$ cat src/rtl/aes_inv_round_seq_pkg.sv
// Shared types and constants for the iterative AES inverse-cipher sequencer.
// Latency: n/a (declarations only).
// Backpressure: n/a.
//
// Contents: FSM state enum, datapath select encodings, round counts for the
// three key sizes, and an elaboration-time legality check for NR.
package aes_inv_pkg;

  typedef enum logic [2:0] {
    ST_IDLE  = 3'd0,
    ST_INIT  = 3'd1,
    ST_MID   = 3'd2,
    ST_FINAL = 3'd3,
    ST_DONE  = 3'd4
  } state_e;

  // Datapath mux select: RoundF = load / initial AddRoundKey,
  // RoundC = middle round, RoundD = final round.
  localparam logic [1:0] DSEL_F = 2'b11;
  localparam logic [1:0] DSEL_C = 2'b00;
  localparam logic [1:0] DSEL_D = 2'b01;

  localparam int NR_128 = 10;
  localparam int NR_192 = 12;
  localparam int NR_256 = 14;

  function automatic bit nr_legal(input int nr);
    return (nr == NR_128) || (nr == NR_192) || (nr == NR_256);
  endfunction

endpackage

$ cat src/rtl/aes_inv_round_seq_if.sv
// Handshake and datapath-control bundle between the sequencer and its users.
// Latency: n/a (wires only).
// Backpressure: in_valid/in_ready on the input side, out_valid/out_ready on the output side.
//
// Ports (master = sequencer):
//   in_valid, flush, out_ready          -> into the sequencer
//   in_ready, out_valid, busy           <- handshake / status
//   dsel, state_we, key_we, iterate     <- datapath control
interface aes_inv_round_seq_if #(
  parameter int IT_W = 8
);
  logic            in_valid;
  logic            in_ready;
  logic            flush;
  logic [1:0]      dsel;
  logic            state_we;
  logic            key_we;
  logic [IT_W-1:0] iterate;
  logic            out_valid;
  logic            out_ready;
  logic            busy;

  modport master (
    input  in_valid, flush, out_ready,
    output in_ready, dsel, state_we, key_we, iterate, out_valid, busy
  );

  modport slave (
    output in_valid, flush, out_ready,
    input  in_ready, dsel, state_we, key_we, iterate, out_valid, busy
  );
endinterface

$ cat src/rtl/aes_inv_round_cnt.sv
// Loadable down-counter supplying the inverse key-expansion round index.
// Latency: value updates on the clock edge after load/dec.
// Backpressure: none; load wins over dec, and dec holds at zero instead of wrapping.
//
// Ports: clk, rst_n; load + load_val (reload), dec (step down);
//        value (current count), last (value == LAST).
module aes_inv_round_cnt #(
  parameter int W    = 8,
  parameter int LAST = 2
) (
  input  logic         clk,
  input  logic         rst_n,
  input  logic         load,
  input  logic [W-1:0] load_val,
  input  logic         dec,
  output logic [W-1:0] value,
  output logic         last
);

  always_ff @(posedge clk or negedge rst_n) begin
    if (!rst_n) begin
      value <= '0;
    end else if (load) begin
      value <= load_val;
    end else if (dec && (value != '0)) begin
      value <= value - W'(1);
    end
  end

  assign last = (value == W'(LAST));

endmodule

$ cat src/rtl/aes_inv_round_seq.sv
// Sequencer stepping the shared AES inverse-round datapath: INIT, NR-1 MID rounds, FINAL.
// Latency: out_valid rises NR+1 cycles after the accept edge.
// Backpressure: holds DONE with stable outputs until out_ready; flush aborts at once.
//
// Ports: clk, rst_n (async, active low); sif (aes_inv_round_seq_if.master):
//   in_valid/in_ready accept a block, out_valid/out_ready hand it off,
//   flush aborts, dsel/state_we/key_we/iterate drive the datapath, busy = not IDLE.
// Option: AES_INV_BACK2BACK_EN lets DONE hand off and accept the next block in
//   the same cycle (in_ready follows out_ready in DONE).
module aes_inv_round_seq
  import aes_inv_pkg::*;
#(
  parameter int NR   = 10,
  parameter int IT_W = 8
) (
  input  logic                 clk,
  input  logic                 rst_n,
  aes_inv_round_seq_if.master  sif
);

  if (!nr_legal(NR)) begin : g_nr_bad
    $error("aes_inv_round_seq: NR must be 10, 12 or 14");
  end
  if (NR >= (2 ** IT_W)) begin : g_itw_bad
    $error("aes_inv_round_seq: IT_W too narrow to hold NR");
  end

  state_e          state_q;
  state_e          state_d;
  logic            cnt_load;
  logic            cnt_dec;
  logic [IT_W-1:0] cnt_val;
  logic            cnt_last;

  logic            in_ready;
  logic [1:0]      dsel;
  logic            state_we;
  logic            key_we;
  logic [IT_W-1:0] iterate;
  logic            out_valid;
  logic            busy;

  // Loaded during INIT so it reads NR in the first MID cycle; last marks
  // the MID cycle with index 2, after which FINAL uses index 1.
  aes_inv_round_cnt #(
    .W    (IT_W),
    .LAST (2)
  ) u_cnt (
    .clk      (clk),
    .rst_n    (rst_n),
    .load     (cnt_load),
    .load_val (IT_W'(NR)),
    .dec      (cnt_dec),
    .value    (cnt_val),
    .last     (cnt_last)
  );

  always_ff @(posedge clk or negedge rst_n) begin
    if (!rst_n) begin
      state_q <= ST_IDLE;
    end else begin
      state_q <= state_d;
    end
  end

  always_comb begin
    state_d   = state_q;
    in_ready  = 1'b0;
    dsel      = DSEL_F;
    state_we  = 1'b0;
    key_we    = 1'b0;
    iterate   = '0;
    out_valid = 1'b0;
    cnt_load  = 1'b0;
    cnt_dec   = 1'b0;
    busy      = (state_q != ST_IDLE);

    case (state_q)
      ST_IDLE: begin
        in_ready = 1'b1;
        if (sif.in_valid) state_d = ST_INIT;
      end
      ST_INIT: begin
        state_we = 1'b1;
        key_we   = 1'b1;
        cnt_load = 1'b1;
        state_d  = ST_MID;
      end
      ST_MID: begin
        dsel     = DSEL_C;
        state_we = 1'b1;
        key_we   = 1'b1;
        iterate  = cnt_val;
        cnt_dec  = 1'b1;
        if (cnt_last) state_d = ST_FINAL;
      end
      ST_FINAL: begin
        dsel     = DSEL_D;
        state_we = 1'b1;
        key_we   = 1'b1;
        iterate  = IT_W'(1);
        state_d  = ST_DONE;
      end
      ST_DONE: begin
        out_valid = 1'b1;
`ifdef AES_INV_BACK2BACK_EN
        in_ready = sif.out_ready;
        if (sif.out_ready) state_d = sif.in_valid ? ST_INIT : ST_IDLE;
`else
        if (sif.out_ready) state_d = ST_IDLE;
`endif
      end
      default: state_d = ST_IDLE;
    endcase

    // Flush overrides everything, including an accept in the same cycle.
    if (sif.flush) begin
      state_d  = ST_IDLE;
      in_ready = 1'b0;
    end
  end

  assign sif.in_ready  = in_ready;
  assign sif.dsel      = dsel;
  assign sif.state_we  = state_we;
  assign sif.key_we    = key_we;
  assign sif.iterate   = iterate;
  assign sif.out_valid = out_valid;
  assign sif.busy      = busy;

endmodule

$ cat src/flat_wrapper.sv
// flat-port wrapper written by rule: the top's interface ports become plain ports
module aes_inv_round_seq_flat import aes_inv_pkg::*;
#(
  parameter int NR   = 10,
  parameter int IT_W = 8
)
  (clk, rst_n, sif_in_valid, sif_flush, sif_out_ready, sif_in_ready, sif_dsel, sif_state_we, sif_key_we, sif_iterate, sif_out_valid, sif_busy);
  aes_inv_round_seq_if #(.IT_W(IT_W)) sif_i ();
  input  logic clk;
  input  logic rst_n;
  input wire logic [$bits(sif_i.in_valid)-1:0] sif_in_valid;
  input wire logic [$bits(sif_i.flush)-1:0] sif_flush;
  input wire logic [$bits(sif_i.out_ready)-1:0] sif_out_ready;
  output wire logic [$bits(sif_i.in_ready)-1:0] sif_in_ready;
  output wire logic [$bits(sif_i.dsel)-1:0] sif_dsel;
  output wire logic [$bits(sif_i.state_we)-1:0] sif_state_we;
  output wire logic [$bits(sif_i.key_we)-1:0] sif_key_we;
  output wire logic [$bits(sif_i.iterate)-1:0] sif_iterate;
  output wire logic [$bits(sif_i.out_valid)-1:0] sif_out_valid;
  output wire logic [$bits(sif_i.busy)-1:0] sif_busy;
  assign sif_i.in_valid = sif_in_valid;
  assign sif_i.flush = sif_flush;
  assign sif_i.out_ready = sif_out_ready;
  assign sif_in_ready = sif_i.in_ready;
  assign sif_dsel = sif_i.dsel;
  assign sif_state_we = sif_i.state_we;
  assign sif_key_we = sif_i.key_we;
  assign sif_iterate = sif_i.iterate;
  assign sif_out_valid = sif_i.out_valid;
  assign sif_busy = sif_i.busy;
  aes_inv_round_seq #(.NR(NR), .IT_W(IT_W)) u_core (.clk(clk), .rst_n(rst_n), .sif(sif_i));
endmodule
$ cat config.mk
export PLATFORM = ihp-sg13g2
export DESIGN_NAME = aes_inv_round_seq_flat
export DESIGN_NICKNAME = d
export VERILOG_FILES = /design/src/rtl/aes_inv_round_seq_pkg.sv /design/src/rtl/aes_inv_round_seq_if.sv /design/src/rtl/aes_inv_round_cnt.sv /design/src/rtl/aes_inv_round_seq.sv /design/src/flat_wrapper.sv
export SDC_FILE = /design/constraint.sdc
export NUM_CORES = 1
export LEC_CHECK = 0
export ABC_CLOCK_PERIOD_IN_PS = 1320
export BUFFER_PORTS_ARGS = -buffer_cell sg13g2_buf_2
export CORE_AREA = 20 20 83 86
export DETAILED_ROUTE_END_ITERATION = 6
export DIE_AREA = 0 0 103 106
export GPL_TIMING_DRIVEN = 0
export HOLD_SLACK_MARGIN = 0.03
export MAX_ROUTING_LAYER = Metal4
export SKIP_CTS_REPAIR_TIMING = 1
export SLEW_MARGIN = 15
export SYNTH_ARGS = -nofsm -noshare
export SYNTH_HDL_FRONTEND = slang
export SYNTH_HIERARCHICAL = 1
export SYNTH_SLANG_ARGS = --single-unit
export TNS_END_PERCENT = 10
$ cat constraint.sdc
create_clock -name clk -period 1.32 [get_ports clk]
set_clock_uncertainty 0.05 [all_clocks]
set_input_delay 0.198 -clock clk [delete_from_list [all_inputs] [get_ports clk]]
set_output_delay 0.198 -clock clk [all_outputs]
set_load 0.05 [all_outputs]
==> out/qor.yml, run 1 <==
global_routing:
  grt_max_degree: 9
  grt_pass1_vias: 675
  grt_usage_pct: 4.82
  grt_pass1_wl_mm: 4.12
  grt-ovfl-total: 0
  antenna_found_initial: 0
yosys:
  netlist_area_mm2: 0.00132
  ys_warn_count: 5
  yosysSeqAreaShare_pct: 40.8
  synth.distinct_cells: 27
  yosys.area_share.simple_pct: 31.6
  synthXorXnorAreaFrac_pct: 1.10
  muxShareOfSynthArea_pct: 4.12
  syn_inst: 95
  postSynthAreaPerCell_um2: 13.9
  synth_comb_area_leader: "simple AND/OR/NAND/NOR gates"
  synth_compound_area_share_pct: 13.3
  ys_ff_latch: 11
critical_path:
  cp_max_fo: 8
  end_kind: "flip-flop"
  worstPathRequired_ns: 1.32
  cp-start-kind: "flip-flop"
  crit_arrival_ns: 1.24
  worst-setup-path-type: "flip-flop to flip-flop"
timing:
  rsz0062_at_grt: "false"
  fin_crit_ns: 1.25
  finalHoldViolCount: 0
  setup_tns_ns: 0
  clock.fmax_mhz: 802
  setup_viol: 0
  fin_hold_ws_ns: 0.124
  maxSlewViolCount: 0
  drv_fanout: 0
  max_slew_margin_pct: 90.2
  worstMarginPinSlew_ns: 0.245
  fin_crit_sh_pct: 94.4
cts:
  cts_buffers: 3
  cts_tree: "built"
  cts_root_buf: "buf_2"
  clkLatencyLatePin_ns: 0.17
  clk_pin_slew_worst_paths_ns: 0.07
  clockBufferDepth: 2
  cts_sinks: 11
  h-tree-depth: 1
place:
  dp.cells: 123
  portBuffers: 19
  gp_congestion: 0.596
  placed_cell_area_mm2: 0.00156
  dp_hpwl_mm: 2.05
final_layout:
  mostFrequentLayoutCells: "22 x buf_2, 14 x buf_1, 12 x inv_1, 9 x a21oi_1"
  multi_input_area_um2: 662
  fillers: 249
  area_delta_synth_final_pct: 26.9
  fin_cells: 135
  ff_latch_area_um2: 544
  utilization_pct: 44.4
  mostFrequentLayoutCell: "buf_2"
  nNetsFinal: 141
  antenna_cells: 0
  finalInstanceArea_mm2: 0.00168
  drive_above_1_share_pct: 22.2
run:
  drv_cap: 0
routing:
  wl_metal4_um: 26
  wl_metal2_mm: 1.61
  first_iter_violations: 49
  vias_per_cell: 5.10
  wl_per_cell_um: 19.6
  antenna_left: 0
  wl_mm: 2.65
  dr.pass1.iters: 4
  via_count: 689
  drcViolationCount: 0
  dr_wl_metal3_mm: 1.01
worst_hold_path:
  holdCritPathClass: "input pin to flip-flop"
power:
  peakVddDrop_mv: 2.72
  p_leak_uw: 0.137
  power-per-cell-area_mw_per_mm2: 674
floorplanning:
  die_height_um: 106
  dieWidth_um: 103
  num_io_pins: 20
  core-area_mm2: 0.00377
  tap_cells: 0
  rows: 16
  die_area_mm2: 0.0109
  start_util_pct: 35.0
run_status:
  status: "finished clean"
[per-layer routing]
| metal | global-route usage [%] | vias to the layer above | share of wire [%] |
|---|---|---|---|
| Metal3 | 4.67 | 9 | 38 |
| Metal5 | - | - | 0 |
| Metal4 | 0 | 0 | 0.98 |
| Metal2 | 9.84 | 288 | 61 |
| Metal1 | - | 392 | - |
[synthesized netlist by cell type]
library cell	count	area (um^2)
nand2_1	4	29.0
nor3_1	8	72.6
dfrbpq_1	11	539
tiehi	1	7.26
nor2_2	1	10.9
nand2b_1	5	45.4
a21oi_1	9	81.6
or2_1	3	27.2
and2_1	8	72.6
nor4_2	1	21.8
tielo	1	7.26
and2_2	1	10.9
mux2_1	3	54.4
nand3_1	2	18.1
nand3b_1	1	12.7
a21o_1	1	12.7
buf_1	3	21.8
inv_1	11	59.9
o21ai_1	5	45.4
nor4_1	1	10.9
a22oi_1	2	21.7
buf_8	1	23.6
nor2b_1	3	27.2
a221oi_1	1	14.5
xnor2_1	1	14.5
nor2_1	6	43.5
nand2b_2	1	14.5
[registers in the layout, summed over array words and instances, names as in the netlist]
name	cells
u_core/state_q	3
u_core/u_cnt/value	8
[stage by stage]
step	setup WS, ns	power (uW)
floorplan	0.0735	911
global placement	0.0842	990
detailed placement	-0.143	1000
CTS	-0.169	1120
global route	0.000373	1200
finish	0.0739	1130
[logic make-up (layout without fill, tap and decap cells)]
kind of cell              after synthesis  after routing
and+or+nand+nor                        45             45
AOI/OAI and AO/OA                      18             18
buffers and inverters                  15             49
DFF                                    11             11
muxes                                   3              3
other                                   2              8
xor gates and xnor gates                1              1
[worst max-delay path, cell delays in order, from the launching register on]
cell	delay (ns)
dfrbpq_2	0.22
nor2_2	0.07
and2_2	0.14
buf_16	0.09
nand2b_2	0.06
nor4_2	0.21
mux2_1	0.21
o21ai_1	0.08
[path summary, 6_finish.rpt]
kind	from	endpoint	slack, ns	cells past startpoint
max in group asynchronous	rst_n	u_core/state_q[0]	0.74	2
min in group asynchronous	rst_n	u_core/state_q[2]	0.17	1
worst max-delay path	u_core/state_q[0]	u_core/u_cnt/value[5]	0.07	7
worst min register to register	u_core/state_q[0]	u_core/state_q[0]	0.26	1
worst min-delay path	sif_flush	u_core/state_q[1]	0.12	2
worst max register to register	u_core/state_q[0]	u_core/u_cnt/value[5]	0.07	7
[power breakdown]
part	switching [uW]	internal, uW	total, uW
Combinational	198	152	351
Clock	72.3	47.8	120
Sequential	80.6	578	659
[final cells by class]
| class | instances | share of cell area [%] |
|---|---|---|
| plain buffers | 3 | 1.30 |
| clock buffers | 3 | 1.62 |
| clock inverters | 1 | 0.325 |
| inverters | 11 | 3.57 |
| multi-input cells | 67 | 39.5 |
| flip-flops and latches | 11 | 32.5 |
| tie cells | 8 | 3.46 |
| repair buffers | 31 | 17.7 |
Power figures use the tool's default switching activity.
==> inputs of run 2 (changes only) <==
--- a/config.mk
+++ b/config.mk
@@ -5,14 +5,16 @@
 export SDC_FILE = /design/constraint.sdc
 export NUM_CORES = 1
 export LEC_CHECK = 0
+export ABC_AREA = 1
 export ABC_CLOCK_PERIOD_IN_PS = 1320
 export BUFFER_PORTS_ARGS = -buffer_cell sg13g2_buf_2
-export CORE_AREA = 20 20 83 86
+export CORE_AREA = 20 20 84 87
 export DETAILED_ROUTE_END_ITERATION = 6
-export DIE_AREA = 0 0 103 106
+export DIE_AREA = 0 0 104 107
 export GPL_TIMING_DRIVEN = 0
 export HOLD_SLACK_MARGIN = 0.03
 export MAX_ROUTING_LAYER = Metal4
+export REMOVE_ABC_BUFFERS = 1
 export SKIP_CTS_REPAIR_TIMING = 1
 export SLEW_MARGIN = 15
 export SYNTH_ARGS = -nofsm -noshare
==> out/qor.yml, run 2 <==
cts:
  clkLatencyLatePin_ns: 0.17  # about the same
  clk_pin_slew_worst_paths_ns: 0.07  # about the same
  cts_sinks: 11  # unchanged
  cts_tree: "built"  # unchanged
  clockBufferDepth: 2  # unchanged
  cts_root_buf: "buf_2"  # unchanged
  cts_buffers: 3  # unchanged
  h-tree-depth: 1  # unchanged
final_layout:
  nNetsFinal: 165  # was 141
  area_delta_synth_final_pct: 21.2  # was 26.9%
  drive_above_1_share_pct: 25.2  # was 22.2%
  antenna_cells: 0  # unchanged
  utilization_pct: 43.6  # was 44.4%
  regMostFlops: "u_core/u_cnt/value"  # unchanged
  fin_cells: 159  # was 135
  reg_top3: "u_core/u_cnt/value (8), u_core/state_q (3)"  # unchanged
  mostFrequentLayoutCells: "29 x nand2_1, 22 x buf_2, 16 x inv_1, 15 x nor2_1, 10 x dfrbpq_1"  # was 22 x buf_2, 14 x buf_1, 12 x inv_1, 9 x a21oi_1
  largest_reg_flops: 8  # unchanged
  mostFrequentLayoutCell: "nand2_1"  # was buf_2
critical_path:
  crit_arrival_ns: 1.20  # was 1.24 ns
  reg2regPathDepth: 9  # was 7
  slowest_delay_ns: 0.25  # was 0.22 ns
  cp_max_fo: 8  # unchanged
  cp-start-kind: "flip-flop"  # unchanged
  end_kind: "flip-flop"  # unchanged
  worst-setup-path-type: "flip-flop to flip-flop"  # unchanged
  worstPathRequired_ns: 1.32  # about the same
  crit_chain: "inv_1 -> nor3_2 -> buf_2 -> inv_1 -> nand2_2 -> buf_2 -> inv_4 -> nand2_1 -> nand2_1"  # was nor2_2 -> and2_2 -> buf_16 -> nand2b_2 -> nor4_2 -> mux2_1 -> o21ai_1
  worst_path_max_delay_cell: "dfrbpq_1"  # was dfrbpq_2
routing:
  vias_per_cell: 5.20  # was 5.10
  wl_per_cell_um: 18.5  # was 19.6 um
  wl_mm: 2.95  # was 2.65 mm
  antenna_left: 0  # unchanged
  dr.pass1.iters: 4  # unchanged
  via_count: 827  # was 689
  first_iter_violations: 41  # was 49
  drcViolationCount: 0  # unchanged
timing:
  setup_viol: 0  # unchanged
  max_slew_margin_pct: 90.4  # was 90.2%
  fin_hold_ws_ns: 0.128  # was 0.124 ns
  setup_tns_ns: 0  # unchanged
  clock.fmax_mhz: 831  # was 802 MHz
  finalHoldViolCount: 0  # unchanged
  fin_crit_sh_pct: 91.2  # was 94.4%
  maxSlewViolCount: 0  # unchanged
  timing.final.ws_setup_ns: 0.117  # was 0.0739 ns
  fin_crit_ns: 1.20  # was 1.25 ns
  drv_fanout: 0  # unchanged
  worstMarginPinSlew_ns: 0.241  # was 0.245 ns
global_routing:
  grt-ovfl-total: 0  # unchanged
  grt_usage_pct: 5.81  # was 4.82%
  grt_max_degree: 9  # unchanged
  antenna_found_initial: 0  # unchanged
  grt_pass1_wl_mm: 5.07  # was 4.12 mm
  grt_pass1_vias: 866  # was 675
floorplanning:
  die_area_mm2: 0.0111  # was 0.0109 mm^2
  die_height_um: 107  # was 106 um
  tap_cells: 0  # unchanged
  rows: 17  # was 16
  num_io_pins: 20  # unchanged
  core-area_mm2: 0.00410  # was 0.00377 mm^2
  dieWidth_um: 104  # was 103 um
  start_util_pct: 36.0  # was 35.0%
yosys:
  postSynthAreaPerCell_um2: 11.8  # was 13.9 um^2
  yosysSeqAreaShare_pct: 36.5  # was 40.8%
  ys_warn_count: 5  # unchanged
  synth_compound_area_share_pct: 7.50  # was 13.3%
  yosys_most_used_dff: "dfrbpq_1"  # unchanged
  ys_ff_latch: 11  # unchanged
  synth_top_cell_area_share_pct: 36.5  # was 40.8%
  muxShareOfSynthArea_pct: 0  # was 4.12%
  synthXorXnorAreaFrac_pct: 2.95  # was 1.10%
  synth.largest_area_cell: "dfrbpq_1"  # unchanged
  synth.distinct_cells: 21  # was 27
  synth_comb_area_leader: "simple AND/OR/NAND/NOR gates"  # unchanged
  synthTopCellsByCount: "29 x nand2_1, 15 x inv_1, 15 x nor2_1, 11 x dfrbpq_1"  # was 11 x dfrbpq_1, 11 x inv_1, 9 x a21oi_1, 8 x and2_1, 8 x nor3_1
  synthTopCellsByArea: "dfrbpq_1 37%, nand2_1 14%, nor2_1 7.4%"  # was dfrbpq_1 41%, a21oi_1 6.2%, and2_1 5.5%
  syn_inst: 125  # was 95
  yosys.area_share.simple_pct: 43.5  # was 31.6%
  yosysMostFrequentCell: "nand2_1"
  netlist_area_mm2: 0.00148  # was 0.00132 mm^2
power:
  p_leak_uw: 0.148  # was 0.137 uW
  power-per-cell-area_mw_per_mm2: 1160  # was 674 mW/mm^2
  peakVddDrop_mv: 13.2  # was 2.72 mV
run:
  drv_cap: 0  # unchanged
worst_hold_path:
  whs_path_depth: 2  # unchanged
  holdCritPathClass: "input pin to flip-flop"  # unchanged
place:
  dp_hpwl_mm: 2.35  # was 2.05 mm
  portBuffers: 19  # unchanged
  place_ws_ns: -0.0723  # was -0.143 ns
  gp_congestion: 0.681  # was 0.596
  dp.cells: 152  # was 123
run_status:
  status: "finished clean"  # unchanged
[run 2: path summary, 6_finish.rpt]
check,to,slack [ns],startpoint
setup / recovery,u_core/u_cnt/value[7],0.12,u_core/state_q[0]
hold / removal,u_core/state_q[1],0.13,sif_flush
setup reg to reg,u_core/u_cnt/value[7],0.12,u_core/state_q[0]
hold reg to reg,u_core/u_cnt/value[5],0.29,u_core/u_cnt/value[5]
max in group asynchronous,u_core/state_q[2],0.73,rst_n
min in group asynchronous,u_core/u_cnt/value[4],0.18,rst_n
[run 2: cell type report]
| cell class | instances | area (um^2) |
|---|---|---|
| repair buffers | 26 | 238 |
| clock inverters | 1 | 5.44 |
| fillers | 277 | 2320 |
| tie cells | 8 | 58.1 |
| clock buffers | 3 | 27.2 |
| multi-input cells | 92 | 804 |
| inverters | 18 | 114 |
| flip-flops and latches | 11 | 541 |
[run 2: cells by family (layout without fill, tap and decap cells)]
kind of cell,Yosys count,count (layout)
other,2,8
AND/OR/NAND/NOR,77,77
buffers and inverters,20,48
XOR/XNOR,3,3
flip-flops,11,11
AO/OA/AOI/OAI,12,12
[run 2: where the power goes]
part | switching, uW | total, uW | internal (uW)
clock network | 71.9 | 120 | 47.8
logic | 742 | 1160 | 413
registers | 127 | 791 | 664
total | 941 | 2070 | 1120
[run 2: per-layer routing]
layer | routed length, um | vias up | global-route usage [%]
Metal1 | - | 453 | -
Metal2 | 1590 | 354 | 11.1
Metal5 | 0 | - | -
Metal4 | 91 | 0 | 0
Metal3 | 1270 | 20 | 6.17
[run 2: worst max-delay path, delay by kind of cell, from the launching register on]
family,cells,cell delay [ns]
buffers and inverters,5,0.52
DFF,1,0.25
and+or+nand+nor,4,0.26
[run 2: per-stage QoR]
step / total power [uW] / cell area [um^2]
floorplan: 1620 / 1500
global placement: 1870 / 1680
detailed placement: 1920 / 1710
CTS: 2040 / 1740
global route: 2230 / 1790
finish: 2070 / 1790
==> inputs of run 3 (changes only) <==
--- a/config.mk
+++ b/config.mk
@@ -6,7 +6,7 @@
 export NUM_CORES = 1
 export LEC_CHECK = 0
 export ABC_AREA = 1
-export ABC_CLOCK_PERIOD_IN_PS = 1320
+export ABC_CLOCK_PERIOD_IN_PS = 1400
 export BUFFER_PORTS_ARGS = -buffer_cell sg13g2_buf_2
 export CORE_AREA = 20 20 84 87
 export DETAILED_ROUTE_END_ITERATION = 6
==> constraint.sdc (replaced) <==
create_clock -name clk -period 1.4 [get_ports clk]
set_clock_uncertainty 0.05 [all_clocks]
set_input_delay 0.21 -clock clk [delete_from_list [all_inputs] [get_ports clk]]
set_output_delay 0.21 -clock clk [all_outputs]
set_load 0.05 [all_outputs]
==> out/qor.yml, run 3 (synthesis gave the netlist of run 2 again) <==
run_status:
  status: "finished clean"  # unchanged
floorplanning:
  die_area_mm2: 0.0111  # unchanged
  num_io_pins: 20  # unchanged
  tap_cells: 0  # unchanged
  rows: 17  # unchanged
  core-area_mm2: 0.00410  # unchanged
  die_height_um: 107  # unchanged
  dieWidth_um: 104  # unchanged
  start_util_pct: 36.0  # unchanged
timing:
  worstMarginPinSlew_ns: 0.241  # about the same
  timing.final.ws_setup_ns: 0.156  # was 0.117 ns
  rsz0062_at_grt: "false"
  maxSlewViolCount: 0  # unchanged
  setup_viol: 0  # unchanged
  drv_fanout: 0  # unchanged
  setup_tns_ns: 0  # unchanged
  fin_crit_sh_pct: 88.8  # was 91.2%
  finalHoldViolCount: 0  # unchanged
  fin_crit_ns: 1.24  # was 1.20 ns
  max_slew_margin_pct: 90.4  # about the same
  clock.fmax_mhz: 804  # was 831 MHz
critical_path:
  cp_max_fo: 8  # unchanged
  crit_arrival_ns: 1.25  # was 1.20 ns
  end_kind: "flip-flop"  # unchanged
  worstPathRequired_ns: 1.40  # was 1.32 ns
  worst-setup-path-type: "flip-flop to flip-flop"  # unchanged
  cp-start-kind: "flip-flop"  # unchanged
cts:
  h-tree-depth: 1  # unchanged
  cts_buffers: 3  # unchanged
  cts_sinks: 11  # unchanged
  clk_pin_slew_worst_paths_ns: 0.07  # about the same
  cts_root_buf: "buf_2"  # unchanged
  cts_tree: "built"  # unchanged
  clkLatencyLatePin_ns: 0.17  # about the same
  clockBufferDepth: 2  # unchanged
routing:
  first_iter_violations: 57  # was 41
  drcViolationCount: 0  # unchanged
  wl_per_cell_um: 18.4  # was 18.5 um
  vias_per_cell: 5.18  # was 5.20
  dr.pass1.iters: 4  # unchanged
  via_count: 823  # was 827
  antenna_left: 0  # unchanged
  wl_mm: 2.92  # was 2.95 mm
global_routing:
  grt_pass1_vias: 866  # unchanged
  grt-ovfl-total: 0  # unchanged
  antenna_found_initial: 0  # unchanged
  grt_pass1_wl_mm: 5.07  # unchanged
  grt_max_degree: 9  # unchanged
  grt_usage_pct: 5.81  # unchanged
final_layout:
  mostFrequentLayoutCells: "29 x nand2_1, 24 x buf_2, 16 x inv_1, 15 x nor2_1, 10 x dfrbpq_1"  # was 29 x nand2_1, 22 x buf_2, 16 x inv_1, 15 x nor2_1, 10 x dfrbpq_1
  drive_above_1_share_pct: 24.5  # was 25.2%
  regMostFlops: "u_core/u_cnt/value"  # unchanged
  area_delta_synth_final_pct: 19.7  # was 21.2%
  antenna_cells: 0  # unchanged
  reg_top3: "u_core/u_cnt/value (8), u_core/state_q (3)"  # unchanged
  nNetsFinal: 165  # unchanged
  largest_reg_flops: 8  # unchanged
  mostFrequentLayoutCell: "nand2_1"  # unchanged
  fin_cells: 159  # unchanged
power:
  peakVddDrop_mv: 12.5  # was 13.2 mV
  power-per-cell-area_mw_per_mm2: 1100  # was 1160 mW/mm^2
  p_total_uw: 1940  # was 2070 uW
  p_leak_uw: 0.149  # was 0.148 uW
run:
  drv_cap: 0  # unchanged
place:
  place_ws_ns: 0.00770  # was -0.0723 ns
  dp.cells: 152  # unchanged
  portBuffers: 19  # unchanged
  gp_congestion: 0.681  # unchanged
  dp_hpwl_mm: 2.35  # unchanged
worst_hold_path:
  holdCritPathClass: "input pin to flip-flop"  # unchanged
[run 3: cell count changes in the layout (fill, tap and decap cells not counted)]
cell    change
nor3_1      +1
inv_4       -1
inv_2       +1
buf_4       -2
buf_2       +2
nor3_2      -1
[run 3: area by class of cell]
type                    instances  area, um^2
fillers                       280        2340
multi-input cells              92         797
flip-flops and latches         11         541
repair buffers                 26         227
inverters                      18         111
tie cells                       8        58.1
clock buffers                   3        27.2
clock inverters                 1        5.44
[run 3: path summary, 6_finish.rpt]
check / start / end / slack (ns) / cells after the start
hold / removal: sif_flush / u_core/state_q[1] / 0.14 / 2
setup / recovery: u_core/state_q[0] / u_core/u_cnt/value[7] / 0.16 / 9
hold reg to reg: u_core/u_cnt/value[5] / u_core/u_cnt/value[5] / 0.29 / 2
setup reg to reg: u_core/state_q[0] / u_core/u_cnt/value[7] / 0.16 / 9
max in group asynchronous: rst_n / u_core/state_q[2] / 0.80 / 2
min in group asynchronous: rst_n / u_core/u_cnt/value[4] / 0.19 / 1
[run 3: routing by layer]
layer	wire length (um)	share of wire [%]	up-vias	global-route usage (%)
Metal1	-	-	453	-
Metal2	1580	54	354	11.1
Metal3	1280	44	16	6.17
Metal4	63	2.2	0	0
Metal5	0	0	-	-
[run 3: critical path, cell delays in order, from the launching register on]
cell and delay, ns:
dfrbpq_1 0.25, inv_1 0.09, nor3_1 0.15, buf_2 0.15, inv_1 0.09, nand2_2 0.07, buf_2 0.14, inv_4 0.05
nand2_1 0.04, nand2_1 0.05
[run 3: report_power, final]
part           switching [uW]  internal, uW
Sequential                118           626
Combinational             696           383
Clock                    67.8          45.1
Total                     882          1050
[run 3: metrics by stage]
| stage | hold WS, ns | area (um^2) | utilization [%] |
|---|---|---|---|
| after CTS | 0.135 | 1740 | 42.4 |
| after global placement | 0.259 | 1680 | 40.9 |
| final | 0.136 | 1770 | 43.0 |
| after global routing | 0.135 | 1770 | 43.0 |
| after detailed placement | 0.265 | 1710 | 41.6 |
| after floorplan | 0.216 | 1500 | - |
